--- config.mk ---
export PLATFORM = ihp-sg13g2
export DESIGN_NAME = gf16_reduce_acc
export DESIGN_NICKNAME = d
export VERILOG_FILES = /design/src/rtl/gf16_reduce_acc_pkg.sv /design/src/rtl/gf16_reduce_acc_reduce.sv /design/src/rtl/gf16_reduce_acc.sv
export SDC_FILE = /design/constraint.sdc
export NUM_CORES = 1
export LEC_CHECK = 0
export BUFFER_PORTS_ARGS = -buffer_cell sg13g2_buf_2
export CORE_ASPECT_RATIO = 1.1
export CORE_MARGIN = 24
export CORE_UTILIZATION = 29
export DETAILED_ROUTE_END_ITERATION = 16
export MAX_ROUTING_LAYER = Metal4
export PLACE_DENSITY = 0.43
export SETUP_SLACK_MARGIN = 0.2
export SYNTH_ARGS = -nofsm -noshare
export SYNTH_HDL_FRONTEND = slang
export SYNTH_SLANG_ARGS = --single-unit
export TNS_END_PERCENT = 1
--- constraint.sdc ---
create_clock -name clk -period 4.45 [get_ports clk]
set_input_delay 0.445 -clock clk [delete_from_list [all_inputs] [get_ports clk]]
set_output_delay 0.445 -clock clk [all_outputs]
set_load 0.01 [all_outputs]
--- src/rtl/gf16_reduce_acc_pkg.sv ---
`default_nettype none
// ============================================================================
//  Module   : gf16_reduce_acc_pkg
//  Brief    : Shared GF(2^16) constants and the stage-1 term record.
//  Revision : 1.0 - initial release
// ============================================================================
package gf16_reduce_acc_pkg;

    // Field element width and width of an unreduced 16x16 carry-less product
    localparam int FIELD_W = 16;
    localparam int PROD_W  = 31;

    // Low coefficients of x^16 + x^5 + x^3 + x^2 + 1 (x^16 term implicit)
    localparam logic [FIELD_W-1:0] POLY_DEFAULT = 16'h002D;

    // One accepted term together with its framing flags
    typedef struct packed {
        logic [PROD_W-1:0] prod;
        logic              first;
        logic              last;
    } term_t;

endpackage
`default_nettype wire

--- src/rtl/gf16_reduce_acc_reduce.sv ---
`default_nettype none
// ============================================================================
//  Module   : gf16_reduce
//  Brief    : Combinational reduction of a 31-bit GF(2)[x] product modulo
//             x^16 + poly. Pure logic, shared by the field datapath stages.
//  Revision : 1.0 - initial release
// ============================================================================
module gf16_reduce
    import gf16_reduce_acc_pkg::*;
(
    input  logic [PROD_W-1:0]  prod,
    input  logic [FIELD_W-1:0] poly,
    output logic [FIELD_W-1:0] r
);

    // Full modulus with the implicit x^16 term made explicit, zero-extended
    logic [PROD_W-1:0] modulus;
    logic [PROD_W-1:0] work;

    // Long division from the top coefficient down: each set bit at or above
    // x^16 is cancelled by XOR-ing in the modulus aligned to that position.
    always_comb begin
        modulus = {{(PROD_W-FIELD_W-1){1'b0}}, 1'b1, poly};
        work    = prod;
        for (int i = PROD_W - 1; i >= FIELD_W; i--) begin
            if (work[i]) begin
                work = work ^ (modulus << (i - FIELD_W));
            end
        end
        r = work[FIELD_W-1:0];
    end

endmodule
`default_nettype wire

--- src/rtl/gf16_reduce_acc.sv ---
`default_nettype none
// ============================================================================
//  Module   : gf16_reduce_acc
//  Brief    : Two-stage GF(2^16) reduce-and-accumulate. Stage 1 registers an
//             unreduced product term; stage 2 reduces it and XOR-accumulates
//             it into the frame sum, publishing the sum on the last term.
//  Revision : 1.0 - initial release
// ============================================================================
module gf16_reduce_acc
    import gf16_reduce_acc_pkg::*;
(
    input  logic               clk,
    input  logic               rst_n,
    input  logic               in_valid,
    output logic               in_ready,
    input  logic [PROD_W-1:0]  in_prod,
    input  logic               in_first,
    input  logic               in_last,
    input  logic [FIELD_W-1:0] poly_i,
    input  logic               poly_ld,
    output logic               out_valid,
    input  logic               out_ready,
    output logic [FIELD_W-1:0] out_data,
    output logic               busy
);

    // ------------------------------------------------------------------
    // State
    // ------------------------------------------------------------------
    term_t              s1_q,        s1_d;
    logic               s1_valid_q,  s1_valid_d;
    logic [FIELD_W-1:0] acc_q,       acc_d;
    logic               mid_frame_q, mid_frame_d;
    logic [FIELD_W-1:0] out_data_q,  out_data_d;
    logic               out_valid_q, out_valid_d;
    logic [FIELD_W-1:0] poly_q,      poly_d;

    // ------------------------------------------------------------------
    // Handshake and datapath nets
    // ------------------------------------------------------------------
    logic               stall;
    logic               advance;
    logic               fire;
    logic [FIELD_W-1:0] red_r;
    logic [FIELD_W-1:0] acc_next;

    // Reduction of the stage-1 product under the current polynomial
    gf16_reduce u_reduce (
        .prod (s1_q.prod),
        .poly (poly_q),
        .r    (red_r)
    );

    // Flow control: a last term may only leave stage 1 when the output
    // register is free or being drained in the same cycle.
    always_comb begin
        stall     = s1_valid_q & s1_q.last & out_valid_q & ~out_ready;
        advance   = s1_valid_q & ~stall;
        in_ready  = ~s1_valid_q | ~stall;
        fire      = in_valid & in_ready;
        acc_next  = (s1_q.first ? '0 : acc_q) ^ red_r;
        busy      = s1_valid_q | mid_frame_q;
        out_valid = out_valid_q;
        out_data  = out_data_q;
    end

    // Next-state: stage-1 capture, accumulation, output publish, poly load
    always_comb begin
        s1_d        = s1_q;
        s1_valid_d  = s1_valid_q;
        acc_d       = acc_q;
        mid_frame_d = mid_frame_q;
        out_data_d  = out_data_q;
        out_valid_d = out_valid_q;
        poly_d      = poly_q;

        // Stage 1 refills on accept, otherwise empties when its term moves on
        if (fire) begin
            s1_d       = '{prod: in_prod, first: in_first, last: in_last};
            s1_valid_d = 1'b1;
        end else if (advance) begin
            s1_valid_d = 1'b0;
        end

        // Downstream consumption frees the output register
        if (out_valid_q && out_ready) begin
            out_valid_d = 1'b0;
        end

        // Stage 2: fold the reduced term into the frame sum. A last term
        // publishes the sum and leaves the accumulator empty, so a following
        // term without in_first still starts from zero.
        if (advance) begin
            if (s1_q.last) begin
                out_data_d  = acc_next;
                out_valid_d = 1'b1;
                acc_d       = '0;
                mid_frame_d = 1'b0;
            end else begin
                acc_d       = acc_next;
                mid_frame_d = 1'b1;
            end
        end

        // Polynomial may change only between frames with nothing in flight;
        // a pending output is unaffected since it is already reduced.
        if (poly_ld && !busy) begin
            poly_d = poly_i;
        end
    end

    // State registers with asynchronous active-low reset
    always_ff @(posedge clk or negedge rst_n) begin
        if (!rst_n) begin
            s1_q        <= '0;
            s1_valid_q  <= 1'b0;
            acc_q       <= '0;
            mid_frame_q <= 1'b0;
            out_data_q  <= '0;
            out_valid_q <= 1'b0;
            poly_q      <= POLY_DEFAULT;
        end else begin
            s1_q        <= s1_d;
            s1_valid_q  <= s1_valid_d;
            acc_q       <= acc_d;
            mid_frame_q <= mid_frame_d;
            out_data_q  <= out_data_d;
            out_valid_q <= out_valid_d;
            poly_q      <= poly_d;
        end
    end

endmodule
`default_nettype wire

==> impl_metrics.csv, run 1 <==
group,metric,value,unit
clocking,clk_pin_slew,0.03,ns
floorplan,coreArea,64900,µm²
synth,synth-main-ff-cell,"dfrbpq_1",
detailed_routing,wire_per_inst,29.5,µm
global_route,grt-ovfl-total,0,
synth,syn_nets,1503,
place,dpl.hpwl,43400,µm
global_route,grt_pass1_vias,11672,
synth,yosysTopAreaCellShare,21.4,%
synth,synth_area,19200,µm²
detailed_routing,first_iter_violations,583,
finish,final_nets,1852,
sta,fin_worst_skew,0.0165,ns
clocking,clock_sinks,84,
clocking,clockBufferDepth,2,
place,dpl-instance-area,21100,µm²
run_status,violations,"fanout limit",
detailed_routing,detail-route-antenna-nets,0,
place,place_congestion,0.594,
synth,post-synth-top-count-cell,"xnor2_1",
setup_path,cp.required,4.61,ns
floorplan,fp.dieArea,93400,µm²
setup_path,cp_common_cell,"buf_2",
sta,hold_viol_final,0,
sta,slew_violations,0,
floorplan,start_util,29.7,%
sta,fmax,225,MHz
run_status,outcome,"finished, violations left",
global_route,grtUsageTotal,10.3,%
floorplan,rows,70,
detailed_routing,first_pass_iters,4,
clocking,htreeDepth,4,
clocking,root_buffer,"buf_8",
global_route,grt_pass1_wl,81600,µm
detailed_routing,wl_metal4,1670,µm
synth,avgSynthCellArea,13.3,µm²
finish,synthToLayoutAreaGrowth,19.1,%
synth,synth.distinct_cells,39,
setup_path,rr_worst_depth,32,
synth,synth_cells,1449,
setup_path,slowest_delay,0.24,ns
finish,diodes,0,
min_path,worstHoldPathType,"in -> reg",
sta,period_share,100,%
floorplan,die_h,318,µm
setup_path,endpoint_kind,"flip-flop",
sta,fin_crit,4.45,ns
min_path,hold_depth,2,
sta,rsz0062_at_grt,"true",
clocking,cts_tree,"built",
detailed_routing,drt-vias-per-instance,6.21,
clocking,cts_buffers,17,
finish,postLayoutCellArea,22900,µm²
synth,synth_commonest_cells,"204 x xnor2_1, 195 x nand2_1, 111 x nor2_1",
min_path,hp-start,"poly_i[0]",
synth,synth_area_leaders,"dfrbpq_1 21%, xnor2_1 15%, mux2_1 9.0%, nand2_1 7.4%, o21ai_1 4.9%",
synth,yosys_warnings,1,
detailed_routing,vias,11232,
clocking,cts_hold_buf,0,
setup_path,cp_max_fo,8,
setup_path,arrival,4.61,ns
sta,slew_headroom,88.0,%
synth,synth_top_area_cell,"dfrbpq_1",
sta,setup_viol,0,
place,numPortBuffers,72,
floorplan,pin_count,73,
detailed_routing,drt_wl_total,53300,µm
global_route,grt_max_degree,17,
setup_path,worst-r2r-setup-slack,0.0008,ns
synth,yosysSeqAreaShare,21.4,%
finish,drive_gt1_share,15.5,%
job,drv_cap,0,
setup_path,rr_startpoint,"poly_q[13]",
sta,tightest_slew,0.300,ns
clocking,clk_latency,0.32,ns
detailed_routing,wl_metal2,28100,µm
floorplan,die_w,294,µm
setup_path,slowest_stage,"nor4_2",
setup_path,critPathKind,"reg -> reg",
setup_path,r2r-end,"out_data[12]",
detailed_routing,remaining_drc_errors,0,
synth,ys_ff_latch,84,
floorplan,tap_cells,0,
detailed_routing,wl_metal3,23500,µm
finish,fin_util,35.3,%
setup_path,crit_path_start_kind,"flip-flop",
global_route,antenna_found_initial,0,
min_path,whs_endpoint,"poly_q[0]",
sta,drv_fanout,1,
## layout by cell type, fill, tap and decap left out, drive strengths merged, types with 40 or more instances in the layout
cell,synthesis,layout
a221oi,40,40
a21oi,60,60
nand2,197,197
xnor2,204,204
mux2,96,96
nor3,41,41
buf,193,540
o21ai,104,104
dfrbpq,84,84
nor2,112,112
nand3,52,52
## layer usage
| metal | vias to the layer above | GRT usage [%] | share of wire [%] |
|---|---|---|---|
| Metal1 | 5685 | - | - |
| Metal2 | 5304 | 18.3 | 53 |
| Metal3 | 243 | 12.0 | 44 |
| Metal4 | 0 | 0.190 | 3.1 |
| Metal5 | - | - | 0 |
## metrics by stage
step	worst slack [ns]	hold WS [ns]	setup TNS, ns	cells
3_3_place_gp	-0.206	0.270	-3.91	1694
6_report	0.000771	0.278	0	1808
4_1_cts	0.117	0.228	0	1777
3_5_place_dp	-0.262	0.275	-5.97	1694
2_1_floorplan	0.375	0.260	0	1449
5_1_grt	-0.363	0.238	-9.74	1808
## repair_timing
action	in CTS	in global routing
pin swaps	46	69
setup buffers	54	31
gates resized for setup	46	34
setup endpoints to repair	32	32
hold endpoints to repair	0	0
## registers in the layout, indices dropped and copies added, names as in the netlist
register and flops:
acc_q 16, mid_frame_q 1, out_data 16, out_valid 1, poly_q 16, s1_q 33, s1_valid_q 1
## how the worst max path moves through the flow
stage / from / to / slack (ns) / cells after the start
after global routing: poly_q[15] / out_data[12] / -0.36 / 40
after detailed placement: poly_q[15] / out_data[0] / -0.26 / 30
final: poly_q[13] / out_data[12] / 0.0008 / 32
after CTS: poly_q[15] / out_data[0] / 0.12 / 29
after floorplan: poly_q[15] / out_data[5] / 0.37 / 34
after global placement: poly_q[15] / out_data[0] / -0.21 / 31
## final cells by class
cell class / count / area, µm²
Fill cell: 4377 / 42000
Sequential cell: 84 / 4130
Timing Repair Buffer: 523 / 4850
Multi-Input combinational cell: 1154 / 13000
Clock inverter: 12 / 65.3
Inverter: 18 / 102
Clock buffer: 17 / 749
## critical path, delay by kind of cell (launching register included)
kind | cells | cell delay [ns]
AOI/OAI and AO/OA | 9 | 1.13
xor gates and xnor gates | 4 | 0.59
buffers and inverters | 10 | 1.12
muxes | 2 | 0.31
and+or+nand+nor | 7 | 0.96
DFF | 1 | 0.20
## cell families after synthesis
kind of cell / Yosys count / synth area share, %
muxes: 97 / 9.25
xor gates and xnor gates: 217 / 16.4
AOI/OAI and AO/OA: 259 / 14.2
and+or+nand+nor: 581 / 27.4
buffers and inverters: 211 / 11.4
DFF: 84 / 21.4
Power of run 1 is left out: the tool's default activity adds up to more than one toggle a clock period on the data nets, which glitch-free logic cannot reach.
==> run 2: changes to the inputs <==
--- a/config.mk
+++ b/config.mk
@@ -6,12 +6,15 @@
 export NUM_CORES = 1
 export LEC_CHECK = 0
 export BUFFER_PORTS_ARGS = -buffer_cell sg13g2_buf_2
+export CELL_PAD_IN_SITES_DETAIL_PLACEMENT = 0
+export CELL_PAD_IN_SITES_GLOBAL_PLACEMENT = 1
 export CORE_ASPECT_RATIO = 1.1
 export CORE_MARGIN = 24
 export CORE_UTILIZATION = 29
+export CTS_BUF_LIST = sg13g2_buf_2
 export DETAILED_ROUTE_END_ITERATION = 16
 export MAX_ROUTING_LAYER = Metal4
-export PLACE_DENSITY = 0.43
+export PLACE_DENSITY = 0.53
 export SETUP_SLACK_MARGIN = 0.2
 export SYNTH_ARGS = -nofsm -noshare
 export SYNTH_HDL_FRONTEND = slang
==> constraint.sdc (replaced) <==
create_clock -name clk -period 4.45 [get_ports clk]
set_input_delay 0.445 -clock clk [delete_from_list [all_inputs] [get_ports clk]]
set_output_delay 0.445 -clock clk [all_outputs]
set_load 0.05 [all_outputs]
==> run 2 against run 1 <==
Effect of this change: the run ends with fanout limit, setup timing unresolved; fmax fell by 1.8%; register-to-register slack got worse by 0.08 ns; routed wire length rose by 3.4%; die area did not move; sequential cell count did not move; hold slack got worse by 0.080 ns.
==> impl_metrics.csv, run 2 (synthesis gave the netlist of run 1 again) <==
group,metric,value,unit
sta,slew_headroom,85.5,%
setup_path,cp-startpoint,"poly_q[15]",
job,drv_cap,0,
floorplan,tap_cells,0,
sta,fin_crit,4.53,ns
finish,mostFrequentLayoutCell,"buf_1",
place,place_inst,1695,
global_route,grt_max_degree,17,
run_status,outcome,"finished, violations left",
finish,final_cell_mix,"297 x buf_1, 204 x xnor2_1, 192 x nand2_1, 162 x buf_2, 109 x nor2_1",
finish,final_nets,1824,
sta,fmax,221,MHz
clocking,htreeDepth,4,
place,place_congestion,0.588,
detailed_routing,drt-vias-per-instance,6.20,
global_route,grtUsageTotal,10.6,%
clocking,root_buffer,"buf_2",
setup_path,cp.depth,32,
setup_path,rr_startpoint,"poly_q[15]",
setup_path,crit_path_start_kind,"flip-flop",
place,dpl.hpwl,45600,µm
sta,drv_fanout,1,
setup_path,slowest_stage,"a221oi_1",
setup_path,critPathTopFamily,"buffers and inverters",
floorplan,die_h,318,µm
setup_path,rr_worst_depth,32,
sta,fin_worst_skew,0.0316,ns
min_path,hp-start,"poly_i[3]",
setup_path,slowest_delay,0.27,ns
finish,largest_reg_flops,33,
detailed_routing,drt_wl_total,55100,µm
setup_path,cp.required,4.71,ns
detailed_routing,wl_metal4,2040,µm
global_route,grt_pass1_vias,11318,
detailed_routing,first_iter_violations,627,
global_route,grt_pass1_wl,82600,µm
clocking,cts_tree,"built",
min_path,worstHoldPathType,"in -> reg",
detailed_routing,remaining_drc_errors,0,
sta,rsz0062_at_grt,"true",
floorplan,pin_count,73,
floorplan,die_w,294,µm
clocking,clk_pin_slew,0.08,ns
detailed_routing,first_pass_iters,5,
clocking,clock_sinks,84,
setup_path,endpoint_kind,"flip-flop",
clocking,clk_latency,0.41,ns
sta,setup_viol,28,
sta,hold_viol_final,0,
finish,regMostFlops,"s1_q",
min_path,hold_depth,2,
floorplan,start_util,29.7,%
place,numPortBuffers,72,
clocking,cts_buffers,17,
setup_path,cp_num_buf_inv,10,
clocking,clockBufferDepth,2,
finish,instances_no_fill,1781,
setup_path,arrival,4.80,ns
global_route,antenna_found_initial,1,
floorplan,fp.dieArea,93400,µm²
global_route,grt-ovfl-total,0,
detailed_routing,detail-route-antenna-nets,0,
detailed_routing,wl_metal3,23200,µm
detailed_routing,wire_per_inst,30.9,µm
sta,slew_violations,0,
sta,tightest_slew,0.364,ns
clocking,cts_hold_buf,0,
finish,synthToLayoutAreaGrowth,14.6,%
floorplan,rows,70,
sta,period_share,102,%
detailed_routing,wl_metal2,29800,µm
run_status,violations,"fanout limit, setup timing",
finish,drive_gt1_share,15.6,%
sta,final.setup.worst_slack,-0.0816,ns
setup_path,cp_max_fo,7,
detailed_routing,vias,11046,
setup_path,critPathKind,"reg -> reg",
floorplan,coreArea,64900,µm²
[run 2: cell count changes in the layout (fill, tap and decap cells not counted), sizes merged]
cell	previous run	this run
buf	540	512
antennanp	0	1
[run 2: stage by stage]
step	hold slack, ns	utilization, %	TNS [ns]	setup WS, ns	instance area (µm²)
final	0.198	34.0	-1.19	-0.0816	22100
after CTS	0.161	33.3	-0.184	-0.0481	21600
after global routing	0.110	34.0	-11.73	-0.438	22100
after global placement	0.273	32.5	-4.55	-0.219	21100
after detailed placement	0.275	32.5	-4.80	-0.214	21100
after floorplan	0.260	-	0	0.375	19200
[run 2: cell type report]
class / count / area [µm²]
clock inverter: 12 / 65.3
fill: 4457 / 42800
multi-input combinational: 1154 / 13000
inverter: 18 / 99.8
sequential: 84 / 4130
timing repair buffer: 495 / 4600
antenna: 1 / 5.44
clock buffer: 17 / 154
[run 2: final timing paths]
kind                        endpoint  slack [ns]
max in group asynchronous   s1_q[14]        3.39
hold reg to reg             acc_q[6]        0.29
min in group asynchronous   acc_q[0]        0.27
setup reg to reg           acc_q[13]       -0.08
setup / recovery           acc_q[13]       -0.08
hold / removal             poly_q[3]        0.20
[run 2: routing by layer]
metal | share of wire [%] | vias to the layer above | track usage, %
Metal2 | 54 | 5191 | 19.7
Metal1 | - | 5621 | -
Metal3 | 42 | 234 | 11.6
Metal5 | 0 | - | -
Metal4 | 3.7 | 0 | 0.235
[run 2: worst reg2reg max path, delay by kind of cell (launching register included)]
kind / cells / stage delay [ns]
buffers and inverters: 10 / 1.15
and+or+nand+nor: 9 / 1.13
AOI/OAI and AO/OA: 6 / 0.84
xor gates and xnor gates: 5 / 0.76
muxes: 2 / 0.29
DFF: 1 / 0.25
[run 2: what timing repair did]
action	in CTS	in global routing
pin swaps	45	62
resized for setup	31	40
endpoints found under the setup margin	32	32
setup buffers	16	40
Power of run 2 is left out for the same reason.
==> run 3: changes to the inputs <==
==> constraint.sdc (replaced) <==
create_clock -name clk -period 5.14 [get_ports clk]
set_input_delay 0.514 -clock clk [delete_from_list [all_inputs] [get_ports clk]]
set_output_delay 0.514 -clock clk [all_outputs]
set_load 0.05 [all_outputs]
==> run 3 against run 2 <==
Effect of this change: the flow finishes with violations (fanout limit); critical path depth is 2 higher; sequential cell count unchanged; non-clock buffer count shrank 141.
==> impl_metrics.csv, run 3 (synthesis gave the netlist of run 1 again) <==
group,metric,value,unit
run_status,outcome,"finished, violations left",
run_status,violations,"fanout limit",
finish,largest_reg_flops,33,
clocking,root_buffer,"buf_2",
floorplan,start_util,29.7,%
sta,slew_headroom,84.6,%
global_route,busiest_layer,"Metal2",
clocking,cts_hold_buf,0,
setup_path,slowest_stage,"dfrbpq_2",
finish,mostFrequentLayoutCell,"buf_1",
clocking,htreeDepth,4,
detailed_routing,wl_metal4,2070,µm
global_route,grtUsageTotal,10.1,%
finish,n_fill_cell,4509,
global_route,grt-ovfl-total,0,
finish,final_cell_mix,"214 x buf_1, 204 x xnor2_1, 190 x nand2_1, 145 x buf_2, 110 x nor2_1",
min_path,worstHoldPathType,"in -> reg",
clocking,clk_pin_slew,0.09,ns
finish,ff_latch_area,4130,µm²
detailed_routing,drt_wl_total,52400,µm
floorplan,die_h,318,µm
setup_path,arrival,4.99,ns
floorplan,tap_cells,0,
global_route,grt_pass1_vias,10743,
detailed_routing,drt-vias-per-instance,6.42,
finish,regMostFlops,"s1_q",
setup_path,cp.required,5.39,ns
sta,fmax,211,MHz
clocking,clock_sinks,84,
clocking,cts_buffers,17,
global_route,use_metal4,0.299,%
finish,multi_input_area,13000,µm²
global_route,antenna_found_initial,1,
place,numPortBuffers,72,
floorplan,coreArea,64900,µm²
sta,fin_worst_skew,0.0165,ns
finish,drive_gt1_share,13.2,%
sta,fin_crit,4.74,ns
detailed_routing,detail-route-antenna-nets,0,
detailed_routing,wire_per_inst,32.0,µm
setup_path,slowest_delay,0.25,ns
sta,setup_tns,0,ns
setup_path,cp_num_buf_inv,12,
detailed_routing,wl_metal2,27900,µm
detailed_routing,wl_metal3,22500,µm
place,place_congestion,0.581,
setup_path,critPathKind,"reg -> reg",
global_route,grt_pass1_wl,78500,µm
clocking,clockBufferDepth,2,
sta,setup_viol,0,
sta,tightest_slew,0.386,ns
floorplan,pin_count,73,
finish,final_nets,1683,
floorplan,rows,70,
job,drv_cap,0,
setup_path,critPathTopFamily,"buffers and inverters",
detailed_routing,first_iter_violations,534,
detailed_routing,remaining_drc_errors,0,
detailed_routing,first_pass_iters,4,
global_route,grt_max_degree,17,
global_route,grt_util_metal3,11.3,%
sta,slew_violations,0,
place,dpl.hpwl,43400,µm
clocking,cts_tree,"built",
finish,synthToLayoutAreaGrowth,5.98,%
sta,hold_viol_final,0,
detailed_routing,vias,10522,
sta,rsz0062_at_grt,"true",
clocking,clk_latency,0.38,ns
sta,drv_fanout,1,
setup_path,endpoint_kind,"flip-flop",
sta,period_share,92.2,%
global_route,grtUsagemetal2,18.3,%
floorplan,die_w,294,µm
floorplan,fp.dieArea,93400,µm²
setup_path,crit_path_start_kind,"flip-flop",
setup_path,cp_max_fo,8,
==> run 3: path summary, 6_finish.rpt <==
kind | startpoint | end | slack [ns] | cells after the start
worst min-delay path | poly_i[3] | poly_q[3] | 0.27 | 2
max in group asynchronous | rst_n | s1_q[26] | 3.74 | 5
worst max register to register | poly_q[15] | out_data[5] | 0.40 | 34
min in group asynchronous | rst_n | s1_q[6] | 0.35 | 1
worst min register to register | acc_q[4] | acc_q[4] | 0.29 | 2
worst max-delay path | poly_q[15] | out_data[5] | 0.40 | 34
==> run 3: per-stage QoR <==
stage               hold WS, ns  worst slack [ns]  utilization (%)  std cells  cell area [µm²]
floorplan                 0.260              1.06                -       1449            19200
global placement          0.271             0.106             30.3       1569            19700
detailed placement        0.274            0.0441             30.3       1569            19700
CTS                       0.226             0.207             30.8       1609            20000
global route              0.185             0.117             31.4       1640            20400
finish                    0.268             0.402             31.4       1640            20400
==> run 3: area by class of cell <==
class                           instances  share of cell area (%)
Inverter                               18                   0.489
Antenna cell                            1                  0.0267
Sequential cell                        84                    20.2
Clock buffer                           17                   0.756
Clock inverter                         12                   0.320
Multi-Input combinational cell       1154                    63.8
Timing Repair Buffer                  354                    14.4
==> run 3: metal layers <==
metal   vias up  part of all wire (%)
Metal1     5337                     -
Metal2     4919                    53
Metal3      266                    43
Metal4        0                   3.9
Metal5        -                     0
==> run 3: repair_timing <==
| item | CTS | global route |
|---|---|---|
| gates resized for setup | 5 | 46 |
| cloned | 0 | 0 |
| endpoints found under the hold margin | 0 | 0 |
| setup endpoints to repair | 32 | 32 |
| pin swaps | 6 | 30 |
| setup buffers | 11 | 30 |
Power of run 3 is left out for the same reason.
